### src/rtl/bme280_i2c_slave.sv
// rtl/bme280_i2c_slave.sv - I2C slave exposing a BME280-style register map
module bme280_i2c_slave #(
  parameter logic [6:0] SLAVE_ADDRESS = 7'b111_0110,
  parameter logic [7:0] CHIP_ID       = 8'h60
) (
  input  logic        clk,
  input  logic        rst,
  input  logic        scl,
  input  logic        sda_in,
  output logic        sda_out,
  output logic        tristate,
  input  logic [19:0] press_raw,
  input  logic [19:0] temp_raw,
  input  logic [15:0] hum_raw,
  output logic [7:0]  ctrl_hum,
  output logic [7:0]  ctrl_meas,
  output logic [7:0]  config_reg,
  output logic        soft_reset,
  output logic        busy
);
  localparam logic [3:0] S_IDLE      = 4'd0;
  localparam logic [3:0] S_ADDR      = 4'd1;
  localparam logic [3:0] S_ADDR_ACK  = 4'd2;
  localparam logic [3:0] S_REG       = 4'd3;
  localparam logic [3:0] S_REG_ACK   = 4'd4;
  localparam logic [3:0] S_WDATA     = 4'd5;
  localparam logic [3:0] S_WDATA_ACK = 4'd6;
  localparam logic [3:0] S_RDATA     = 4'd7;
  localparam logic [3:0] S_RDATA_ACK = 4'd8;

  // pipe bit 0 = metastability flop, bit 1 = synced level, bit 2 = previous synced level
  logic [2:0]  scl_pipe_q, scl_pipe_d, sda_pipe_q, sda_pipe_d;
  logic [3:0]  state_q, state_d, bit_cnt_q, bit_cnt_d;
  logic [7:0]  shift_q, shift_d, pointer_q, pointer_d;
  logic        ack_phase_q, ack_phase_d, rw_q, rw_d;
  logic [7:0]  ctrl_hum_q, ctrl_hum_d, ctrl_meas_q, ctrl_meas_d, config_q, config_d;
  logic        soft_reset_q, soft_reset_d, sda_out_q, sda_out_d;
  logic        tristate_q, tristate_d, busy_q, busy_d;
  logic [19:0] press_snap_q, press_snap_d, temp_snap_q, temp_snap_d;
  logic [15:0] hum_snap_q, hum_snap_d;

  logic       scl_rise, scl_fall, start_det, stop_det;
  logic [7:0] shift_in, rd_byte;

  assign scl_rise  = scl_pipe_q[1] & ~scl_pipe_q[2];
  assign scl_fall  = ~scl_pipe_q[1] & scl_pipe_q[2];
  assign start_det = scl_pipe_q[1] & scl_pipe_q[2] & sda_pipe_q[2] & ~sda_pipe_q[1];
  assign stop_det  = scl_pipe_q[1] & scl_pipe_q[2] & ~sda_pipe_q[2] & sda_pipe_q[1];
  assign shift_in  = {shift_q[6:0], sda_pipe_q[1]};

  always_comb begin
    rd_byte = 8'h00;
    case (pointer_q)
      8'hD0:   rd_byte = CHIP_ID;
      8'hF2:   rd_byte = ctrl_hum_q;
      8'hF4:   rd_byte = ctrl_meas_q;
      8'hF5:   rd_byte = config_q;
      8'hF7:   rd_byte = press_snap_q[19:12];
      8'hF8:   rd_byte = press_snap_q[11:4];
      8'hF9:   rd_byte = {press_snap_q[3:0], 4'h0};
      8'hFA:   rd_byte = temp_snap_q[19:12];
      8'hFB:   rd_byte = temp_snap_q[11:4];
      8'hFC:   rd_byte = {temp_snap_q[3:0], 4'h0};
      8'hFD:   rd_byte = hum_snap_q[15:8];
      8'hFE:   rd_byte = hum_snap_q[7:0];
      default: rd_byte = 8'h00;
    endcase
  end

  always_comb begin
    scl_pipe_d   = {scl_pipe_q[1:0], scl};
    sda_pipe_d   = {sda_pipe_q[1:0], sda_in};
    state_d      = state_q;
    bit_cnt_d    = bit_cnt_q;
    shift_d      = shift_q;
    ack_phase_d  = ack_phase_q;
    rw_d         = rw_q;
    pointer_d    = pointer_q;
    ctrl_hum_d   = ctrl_hum_q;
    ctrl_meas_d  = ctrl_meas_q;
    config_d     = config_q;
    soft_reset_d = 1'b0;
    sda_out_d    = sda_out_q;
    tristate_d   = tristate_q;
    press_snap_d = press_snap_q;
    temp_snap_d  = temp_snap_q;
    hum_snap_d   = hum_snap_q;

    if (start_det) begin
      state_d    = S_ADDR;
      bit_cnt_d  = 4'd0;
      tristate_d = 1'b1;
      sda_out_d  = 1'b1;
    end else if (stop_det) begin
      state_d    = S_IDLE;
      bit_cnt_d  = 4'd0;
      tristate_d = 1'b1;
      sda_out_d  = 1'b1;
    end else begin
      case (state_q)
        S_ADDR, S_REG, S_WDATA: begin
          if (scl_rise) begin
            shift_d   = shift_in;
            bit_cnt_d = bit_cnt_q + 4'd1;
            if (bit_cnt_q == 4'd7) begin
              bit_cnt_d   = 4'd0;
              ack_phase_d = 1'b0;
              if (state_q == S_ADDR) begin
                if (shift_in[7:1] == SLAVE_ADDRESS) begin
                  state_d = S_ADDR_ACK;
                  rw_d    = shift_in[0];
                  if (shift_in[0]) begin
                    press_snap_d = press_raw;
                    temp_snap_d  = temp_raw;
                    hum_snap_d   = hum_raw;
                  end
                end else begin
                  state_d = S_IDLE;
                end
              end else if (state_q == S_REG) begin
                pointer_d = shift_in;
                state_d   = S_REG_ACK;
              end else begin
                pointer_d = pointer_q + 8'd1;
                state_d   = S_WDATA_ACK;
                case (pointer_q)
                  8'hF2:   ctrl_hum_d  = shift_in;
                  8'hF4:   ctrl_meas_d = shift_in;
                  8'hF5:   config_d    = shift_in;
                  8'hE0: begin
                    if (shift_in == 8'hB6) begin
                      ctrl_hum_d   = 8'h00;
                      ctrl_meas_d  = 8'h00;
                      config_d     = 8'h00;
                      soft_reset_d = 1'b1;
                    end
                  end
                  default: ;
                endcase
              end
            end
          end
        end
        // first SCL fall enters the ACK slot, the second one leaves it
        S_ADDR_ACK, S_REG_ACK, S_WDATA_ACK: begin
          if (scl_fall) begin
            if (!ack_phase_q) begin
              ack_phase_d = 1'b1;
              tristate_d  = 1'b0;
              sda_out_d   = 1'b0;
            end else begin
              ack_phase_d = 1'b0;
              bit_cnt_d   = 4'd0;
              if (state_q == S_ADDR_ACK && rw_q) begin
                state_d    = S_RDATA;
                tristate_d = 1'b0;
                sda_out_d  = rd_byte[7];
                shift_d    = {rd_byte[6:0], 1'b0};
              end else begin
                state_d    = (state_q == S_ADDR_ACK) ? S_REG : S_WDATA;
                tristate_d = 1'b1;
                sda_out_d  = 1'b1;
              end
            end
          end
        end
        S_RDATA: begin
          if (scl_rise) begin
            bit_cnt_d = bit_cnt_q + 4'd1;
          end else if (scl_fall) begin
            if (bit_cnt_q == 4'd8) begin
              state_d    = S_RDATA_ACK;
              bit_cnt_d  = 4'd0;
              tristate_d = 1'b1;
              sda_out_d  = 1'b1;
            end else begin
              sda_out_d = shift_q[7];
              shift_d   = {shift_q[6:0], 1'b0};
            end
          end
        end
        S_RDATA_ACK: begin
          if (scl_rise) begin
            if (!sda_pipe_q[1]) begin
              pointer_d   = pointer_q + 8'd1;
              ack_phase_d = 1'b1;
            end else begin
              state_d = S_IDLE;
            end
          end else if (scl_fall && ack_phase_q) begin
            ack_phase_d = 1'b0;
            state_d     = S_RDATA;
            tristate_d  = 1'b0;
            sda_out_d   = rd_byte[7];
            shift_d     = {rd_byte[6:0], 1'b0};
          end
        end
        default: ;
      endcase
    end
    busy_d = (state_d != S_IDLE);
  end

  always_ff @(posedge clk) begin
    if (rst) begin
      scl_pipe_q   <= 3'b111;
      sda_pipe_q   <= 3'b111;
      state_q      <= S_IDLE;
      bit_cnt_q    <= 4'd0;
      shift_q      <= 8'h00;
      ack_phase_q  <= 1'b0;
      rw_q         <= 1'b0;
      pointer_q    <= 8'h00;
      ctrl_hum_q   <= 8'h00;
      ctrl_meas_q  <= 8'h00;
      config_q     <= 8'h00;
      soft_reset_q <= 1'b0;
      sda_out_q    <= 1'b1;
      tristate_q   <= 1'b1;
      busy_q       <= 1'b0;
      press_snap_q <= 20'h0;
      temp_snap_q  <= 20'h0;
      hum_snap_q   <= 16'h0;
    end else begin
      scl_pipe_q   <= scl_pipe_d;
      sda_pipe_q   <= sda_pipe_d;
      state_q      <= state_d;
      bit_cnt_q    <= bit_cnt_d;
      shift_q      <= shift_d;
      ack_phase_q  <= ack_phase_d;
      rw_q         <= rw_d;
      pointer_q    <= pointer_d;
      ctrl_hum_q   <= ctrl_hum_d;
      ctrl_meas_q  <= ctrl_meas_d;
      config_q     <= config_d;
      soft_reset_q <= soft_reset_d;
      sda_out_q    <= sda_out_d;
      tristate_q   <= tristate_d;
      busy_q       <= busy_d;
      press_snap_q <= press_snap_d;
      temp_snap_q  <= temp_snap_d;
      hum_snap_q   <= hum_snap_d;
    end
  end

  assign sda_out    = sda_out_q;
  assign tristate   = tristate_q;
  assign ctrl_hum   = ctrl_hum_q;
  assign ctrl_meas  = ctrl_meas_q;
  assign config_reg = config_q;
  assign soft_reset = soft_reset_q;
  assign busy       = busy_q;
endmodule

### config.mk
export PLATFORM = ihp-sg13g2
export DESIGN_NAME = bme280_i2c_slave
export DESIGN_NICKNAME = d
export VERILOG_FILES = /design/src/rtl/bme280_i2c_slave.sv
export SDC_FILE = /design/constraint.sdc
export NUM_CORES = 1
export LEC_CHECK = 0
export BUFFER_PORTS_ARGS = -buffer_cell sg13g2_buf_2
export CELL_PAD_IN_SITES_DETAIL_PLACEMENT = 0
export CELL_PAD_IN_SITES_GLOBAL_PLACEMENT = 1
export CORE_ASPECT_RATIO = 1.1
export CORE_MARGIN = 22
export CORE_UTILIZATION = 51
export CTS_BUF_LIST = sg13g2_buf_8
export CTS_CLUSTER_SIZE = 8
export DETAILED_ROUTE_END_ITERATION = 16
export PLACE_DENSITY_LB_ADDON = 0.25
export REMOVE_ABC_BUFFERS = 1
export SLEW_MARGIN = 10
export SYNTH_ARGS = -nofsm -noshare
export SYNTH_HDL_FRONTEND = slang
export SYNTH_SLANG_ARGS = --single-unit
export TNS_END_PERCENT = 20
### constraint.sdc
create_clock -name clk -period 4.6 [get_ports clk]
set_clock_uncertainty 0.05 [all_clocks]
set_input_delay 0.46 -clock clk [delete_from_list [all_inputs] [get_ports clk]]
set_output_delay 0.46 -clock clk [all_outputs]
set_load 0.01 [all_outputs]
# After elaboration in Yosys (flattened, before gate mapping)
# Cells that the tools add are included.
[classes]
add_sub_neg = 2
eq_ne = 44
muxes = 74
bitwise_logic = 19
n_reduce_logical = 26
[ops]
columns = ["op", "count"]
rows = [
  ["8-bit two-way mux", 16],
  ["8-bit == test (second input constant)", 14],
  ["8-bit one-hot mux with 12 select lines", 1],
  ["4-bit two-way mux", 20],
  ["8-bit one-hot mux with 2 select lines", 4],
  ["8-bit one-hot mux with 4 select lines", 1],
  ["2-bit inequality test (second input constant)", 15],
  ["9-bit AND reduction", 3],
  ["8-bit AND reduction", 3],
  ["1-bit two-way mux", 23],
  ["4-bit by 3-bit == test with 1-bit output (second input constant)", 5],
  ["4-bit one-hot mux with 4 select lines", 1],
  ["7-bit AND reduction", 2],
  ["3-bit inequality test (second input constant)", 4],
  ["1-bit inverter", 12],
  ["4-bit one-hot mux with 3 select lines", 1],
  ["12-bit AND reduction", 1],
  ["6-bit AND reduction", 2],
  ["1-bit one-hot mux with 3 select lines", 3],
  ["3-bit nonzero test", 3],
  ["3-bit OR reduction", 3],
  ["9-bit OR reduction", 1],
  ["8-bit by 1-bit adder with 8-bit output (second input constant)", 1],
  ["4-bit by 2-bit == test with 1-bit output (second input constant)", 2],
  ["other kinds (10)", 24],
]
[totals]
reg_bits = 116
inputBits = 60
output_inout_bits = 28
elab_cells = 183

# Depth between registers and ports, before layout
# Gate-level depths: netlist of the first run.
[depth]
word_depth = 9
ltp_mapped = 11
mapped_depth_nobuf = 6

# Worst setup path before layout of the first run
# OpenSTA, ideal clock, no wires.
[synth_timing]
kind = "reg2reg"
from = "register state_q[3]"
to = "register ctrl_hum_q[4], in the netlist ctrl_hum[4]"
setup_time_ps = 125
t_arrival_ps = 1295
required_ps = 4425
slack_ps = 3130
path_stages_with_launch = 10
n_path_buf = 3
period_less_slack_ps = 1470
path_cell_list = "dfrbpq_1 -> buf_8 -> nand2b_2 -> nor4_2 -> nand3_1 -> nand3b_1 -> buf_4 -> buf_8 -> nand2b_1 -> a21oi_2"
[synth_via]
elab_chain_len = 3
elab_cells_between_ends = 7
classes_between = "eq/ne: 3; bitwise: 2; reduce/logical: 2"
[synth_lines]
columns = ["item", "line_no", "source"]
rows = [
  ["start: declaration", "33", "logic [3:0] state_q, state_d, bit_cnt_q, bit_cnt_d;"],
  ["start signal: assignment", "227", "state_q <= state_d;"],
  ["4-bit by 1-bit == test with 1-bit output, or another cell as far along", "100, 108", ""],
  ["3-bit OR reduction or 1-bit inverter (tied branches)", "--", ""],
  ["9-bit AND reduction (no source line) *", "--", ""],
  ["end signal: assignment", "233", "ctrl_hum_q <= ctrl_hum_d;"],
  ["end: declaration", "36", "logic [7:0] ctrl_hum_q, ctrl_hum_d, ctrl_meas_q, ctrl_meas_d, config_q, config_d;"],
]
# Mark *: on every way between the ends. The rest lies on a longest branch, timed or not.
# A chain may end at the register's enable or synchronous reset.

# Worst setup path after layout of the first run
[layout_timing]
from = "register bit_cnt_q[0]"
to = "register press_snap_q[5]"
[layout_via]
elab_chain_len = 2
[layout_lines]
columns = ["item", "line_no", "source"]
rows = [
  ["start: declaration", "33", ""],
  ["start signal: assignment", "228", "bit_cnt_q <= bit_cnt_d;"],
  ["4-bit by 3-bit == test with 1-bit output", "105", "if (bit_cnt_q == 4'd7) begin"],
  ["8-bit AND reduction (no source line)", "--", ""],
  ["end signal: assignment", "240", "press_snap_q <= press_snap_d;"],
  ["end: declaration", "39", "logic [19:0] press_snap_q, press_snap_d, temp_snap_q, temp_snap_d;"],
]
# Every way passes these cells.

==> results of run 1 <==
[power by group through the flow]
stage | combinational (mW) | sequential (mW) | clock [mW]
final | 0.0626 | 1.37 | 1.16
after CTS | 0.0602 | 1.37 | 1.16
after floorplan | 0.0249 | 1.38 | 0
after global placement | 0.0596 | 1.38 | 0
after detailed placement | 0.0600 | 1.38 | 0
after global routing | 0.0693 | 1.37 | 1.22
[routing by layer]
| layer | wire [um] | global-route usage | vias up | share of wire |
|---|---|---|---|---|
| Metal1 | - | - | 3256 | - |
| Metal2 | 14600 | 0.244 | 2930 | 0.53 |
| Metal3 | 11700 | 0.141 | 225 | 0.42 |
| Metal4 | 1370 | 0.00295 | 5 | 0.049 |
| Metal5 | 19 | 0 | - | 0.00069 |
[worst reg2reg max path, stage delays in order, from the launching register on]
cell and delay [ns]:
dfrbpq_1 0.24, nand3_1 0.17, nor4_2 0.35, nand3_1 0.32
nor2_2 0.16, buf_1 0.19, buf_1 0.20, buf_1 0.20
nand2_1 0.11, a21oi_1 0.08
[cell families after synthesis]
| kind of cell | share of synthesized area |
|---|---|
| xor+xnor | 0.00118 |
| compound gates | 0.166 |
| simple gates | 0.260 |
| buf+inv | 0.0749 |
| other cells | 0.000589 |
| mux | 0.0358 |
| flops | 0.461 |
[area by class of cell]
type,count,area [um^2]
Fill cell,1271,8600
Inverter,21,114
Multi-Input combinational cell,600,5710
Sequential cell,116,5680
Timing Repair Buffer,157,1300
Clock buffer,49,1160
Clock inverter,12,65.3
Tie cell,116,842
[cells in the mapped netlist, drive strengths merged]
cell    number  area share
nand4       11      0.0097
and4         3      0.0035
a221oi      16       0.019
or3          1      0.0010
tiehi        1     0.00059
or2         14       0.010
nor3        14       0.011
nand2      175        0.11
nand3       27       0.020
mux4         3      0.0093
nor4         7      0.0079
and2        20       0.015
a21o        13       0.013
a22oi       14       0.012
or4          3      0.0035
nand2b      35       0.026
nand3b       7      0.0072
nor2b       27       0.020
a21oi      120       0.091
buf         72       0.066
and3         2      0.0021
nor2        28       0.017
mux2        18       0.026
dfrbpq     116        0.46
o21ai       41       0.030
xor2         1      0.0012
inv         21      0.0093
[per-stage QoR]
stage	instance area (um^2)	setup WS (ns)	util	hold WS (ns)	instances
2_1_floorplan	12400	2.71	-	0.214	853
3_3_place_gp	13600	2.55	0.581	0.222	1010
3_5_place_dp	13600	2.44	0.581	0.223	1010
4_1_cts	14900	2.44	0.634	0.232	1071
5_1_grt	14900	2.24	0.634	0.237	1071
6_report	14900	2.42	0.634	0.230	1071
[final timing paths]
kind | start | endpoint | slack [ns] | depth (start not counted)
setup / recovery | bit_cnt_q[0] | press_snap_q[5] | 2.42 | 9
hold / removal | sda_pipe_q[0] | sda_pipe_q[1] | 0.23 | 1
setup reg to reg | bit_cnt_q[0] | press_snap_q[5] | 2.42 | 9
hold reg to reg | sda_pipe_q[0] | sda_pipe_q[1] | 0.23 | 1
[placed cells by master (no fill, tap or decap), drive strengths merged, types with 7 or more instances in the layout]
cell type / instances
buf: 206
nand2: 175
a21oi: 120
dfrbpq: 116
tiehi: 116
o21ai: 41
nand2b: 35
inv: 33
nor2: 28
nand3: 27
nor2b: 27
and2: 20
mux2: 18
a221oi: 16
or2: 14
a22oi: 14
nor3: 14
a21o: 13
nand4: 11
nand3b: 7
nor4: 7
==> run summary, run 1 <==
VDD IR max: 0.00817 V
Synth cell types: 36
max-fanout violation count: 1
RePlAce Congestion: 0.533
setup TNS: 0 ns
largest net degree at the start of global routing: 17
Tapcell Cnt: 0
Net Sw Frac: 0.159
overall routing resource usage: 0.0941
Crit path max-delay family: simple AND/OR/NAND/NOR gates
most used cell, CP: buf_1
Seq pwr share: 0.529
H-tree depth: 5
Syn-to-layout area delta: 20.6%
WL/cell: 25.8 um
Min-Delay Path Class: reg2reg
drt drc: 0
Top Registers: press_snap_q x20, temp_snap_q x20, hum_snap_q x16
n_diodes: 0
max-capacitance violation count: 0
cell chain of the critical path: nand3_1 -> nor4_2 -> nand3_1 -> nor2_2 -> buf_1 -> buf_1 -> buf_1 -> nand2_1 -> a21oi_1
CP Data Required Time: 4.72 ns
LEAKAGE: 602 nW
CP peak stage delay: 0.35 ns
RSZ-0062 raised after global routing: no
Switch Pwr: 0.412 mW
Crit-path slowest cell: nor4_2
DRT Wirelength: 27,700 um
latest clock arrival within the worst-skew pair: 0.30 ns
total power: 2.58 mW
Tmin final: 2.18 ns
TritonRoute pass-1 iters: 5
CP startpoint kind: register
initial antenna violation count: 0
CORE AREA: 23,500 um^2
CP Capture Type: register
average size of a mapped cell: 15.2 um^2
share of cells above drive strength 1: 0.149
vias in the first global route: 6,438
Die H: 207 um
Internal: 2.17 mW
pwr/cell area: 174 nW/um^2
sequential area share after synthesis: 0.461
vias after detailed routing: 6,416
DR iter-0 viols: 349
Rel. slew slack: 0.810
peak fanout along the critical path: 8
setup violators final: 0
first-pass GRT wire length: 43,000 um
Initial Utilization: 0.525
CTS tree: built
combinational power share: 0.024
Pins Over Slew Limit: 0
Final Hold Viols: 0
port buffer count: 87
critical setup path kind: reg2reg
Post-Synthesis Cell Area: 12,300 um^2
CTS Buf Count: 49
Buf/Inv on CP: 3
Worst Max-Slew Pin Slew: 0.477 ns
setup repair bufs after CTS: 0
Clock transition at path regs: 0.02 ns
CTS sink count: 116
outcome: complete, but fails checks
Via density: 5.99
placed wire-length estimate: 21,600 um
num ports: 88
DIE AREA: 39,800 um^2
clk root buf: buf_8
# nets final: 1,121
grt ovf: 0
CTS Hold Bufs: 0
Syn. warnings: 1
row cnt: 42
Synth Instances: 810
antenna-violating nets left: 0
Period Utilization, post-route: 0.474
Chip Width: 192 um
# resized after CTS: 0
post-synthesis register bit count: 116
Critical Path AT: 2.31 ns
FMAX: 458 MHz
Longest Clk Path Bufs: 3
failing checks: fanout limit
power share of the clock group: 0.447
(Power assumes the default switching activity.)
==> run 2: changes to the inputs <==
- CORE_UTILIZATION: 51 -> 47
- clock period: 4.6 -> 2.13 ns (I/O delays scaled with it)
==> run 2 against run 1 <==
Against the previous run:
- the flow still finishes with violations (fanout limit)
- non-clock buffer count increased by 14
- clock power increased by 110%
- final cell count increased by 1.3%
- utilization decreased by 4.7 points
- critical endpoint is now config_reg[4]
- largest power group unchanged
==> run summary, run 2 (same netlist as run 1, synthesis figures left out) <==
share of cells above drive strength 1: 0.153
most common cell after layout, fill and taps aside: nand2_1
max-fanout violation count: 1
FMAX: 516 MHz
CTS tree: built
n_diodes: 0
CP Capture Type: register
Metal3 routed WL: 12,200 um
critical setup path kind: reg2reg
CORE AREA: 25,600 um^2
GRT Metal4 Usage: 0.00285
Pins Over Slew Limit: 0
port buffer count: 87
Net Sw Frac: 0.158
WL/cell: 25.8 um
# resized after CTS: 0
antenna-violating nets left: 0
Metal4 Routed Length: 1000 um
Chip Width: 198 um
Tmin final: 1.94 ns
Rel. slew slack: 0.835
Die H: 214 um
total power: 5.57 mW
initial antenna violation count: 0
num ports: 88
register-to-register setup slack: 0.19 ns
Metal2 Use GR: 0.227
TritonRoute pass-1 iters: 5
Syn-to-layout area delta: 22.0%
vias in the first global route: 6,538
drt drc: 0
largest net degree at the start of global routing: 17
Metal2 WL: 14,800 um
Design Area, Final: 15,000 um^2
# nets final: 1,135
power share of the clock group: 0.446
outcome: complete, but fails checks
pre-CTS WS: 0.279 ns
row cnt: 44
placed wire-length estimate: 21,700 um
combinational power share: 0.025
Fin Hold WS: 0.0338 ns
CP startpoint kind: register
DR iter-0 viols: 360
Initial Utilization: 0.481
Internal: 4.69 mW
latest clock arrival within the worst-skew pair: 0.31 ns
RSZ-0062 raised after global routing: no
max-capacitance violation count: 0
Via density: 5.83
vias after detailed routing: 6,324
Final Hold Viols: 0
non-filler cells, final: 1,085
peak fanout along the critical path: 8
pwr/cell area: 371 nW/um^2
grt ovf: 0
Min-Delay Path Class: in2reg
clk root buf: buf_8
CTS Buf Count: 49
setup TNS: 0 ns
Tapcell Cnt: 0
failing checks: fanout limit
Worst Max-Slew Pin Slew: 0.415 ns
Placed Cells: 1,021
VDD IR max: 0.00847 V
Longest Clk Path Bufs: 3
H-tree depth: 5
Period Utilization, post-route: 0.909
Switch Pwr: 0.880 mW
most frequent cells in the layout: nand2_1, dfrbpq_1, tiehi
Fillers: 1,476
overall routing resource usage: 0.0902
routing usage on Metal3: 0.141
Top Registers: press_snap_q x20, temp_snap_q x20, hum_snap_q x16
RePlAce Congestion: 0.539
CP Data Required Time: 2.26 ns
Critical Path AT: 2.06 ns
DRT Wirelength: 28,000 um
smallest setup slack after layout: 0.193 ns
setup violators final: 0
LEAKAGE: 722 nW
CTS sink count: 116
busiest grt layer: Metal2
first-pass GRT wire length: 43,500 um
utilization after layout: 0.587
Clock transition at path regs: 0.02 ns
placed instance area: 13,800 um^2
DIE AREA: 42,400 um^2
Seq pwr share: 0.529
-- run 2: cell types whose count changed in the layout (fill, tap and decap cells not counted) --
cell and delta:
buf_8 +1, buf_1 +5, dlygate4sd3_1 +3, buf_4 +2, buf_2 +3
-- run 2: final timing paths --
kind                       from         endpoint  depth (start not counted)
setup / recovery   pointer_q[4]    config_reg[4]                          8
hold / removal     press_raw[7]  press_snap_q[7]                          3
setup reg to reg   pointer_q[4]    config_reg[4]                          8
hold reg to reg   scl_pipe_q[0]    scl_pipe_q[1]                          1
-- run 2: cell type report --
cell class / count / area [um^2] / share of cell area
Clock buffer: 49 / 1160 / 0.0769
Clock inverter: 12 / 65.3 / 0.00434
Inverter: 21 / 114 / 0.00760
Multi-Input combinational cell: 600 / 5710 / 0.380
Sequential cell: 116 / 5680 / 0.378
Tie cell: 116 / 842 / 0.0560
Timing Repair Buffer: 171 / 1460 / 0.0973
-- run 2: repair_timing --
item / in CTS / in global routing
hold buffers: 0 / 3
setup buffers: 0 / 0
hold endpoints to repair: 0 / 3
-- run 2: metal layers --
layer / up-vias / part of all wire
Metal5: - / 0.00079
Metal4: 6 / 0.036
Metal3: 160 / 0.43
Metal2: 2861 / 0.53
Metal1: 3297 / -
-- run 2: power by group through the flow --
| stage | Clock (mW) | Combinational, mW | Sequential (mW) |
|---|---|---|---|
| finish | 2.49 | 0.137 | 2.95 |
| global route | 2.63 | 0.154 | 2.95 |
| CTS | 2.51 | 0.131 | 2.95 |
| detailed placement | 0 | 0.131 | 2.97 |
| global placement | 0 | 0.132 | 2.97 |
| floorplan | 0 | 0.0538 | 2.97 |
-- run 2: worst max-delay path: stages, from the launching register on --
cell and delay, ns:
dfrbpq_1 0.25, buf_1 0.16, nor2b_1 0.15, nor2b_1 0.35, nand2_1 0.21, a21oi_2 0.27, buf_1 0.20, nand2b_1 0.11
a21oi_1 0.06
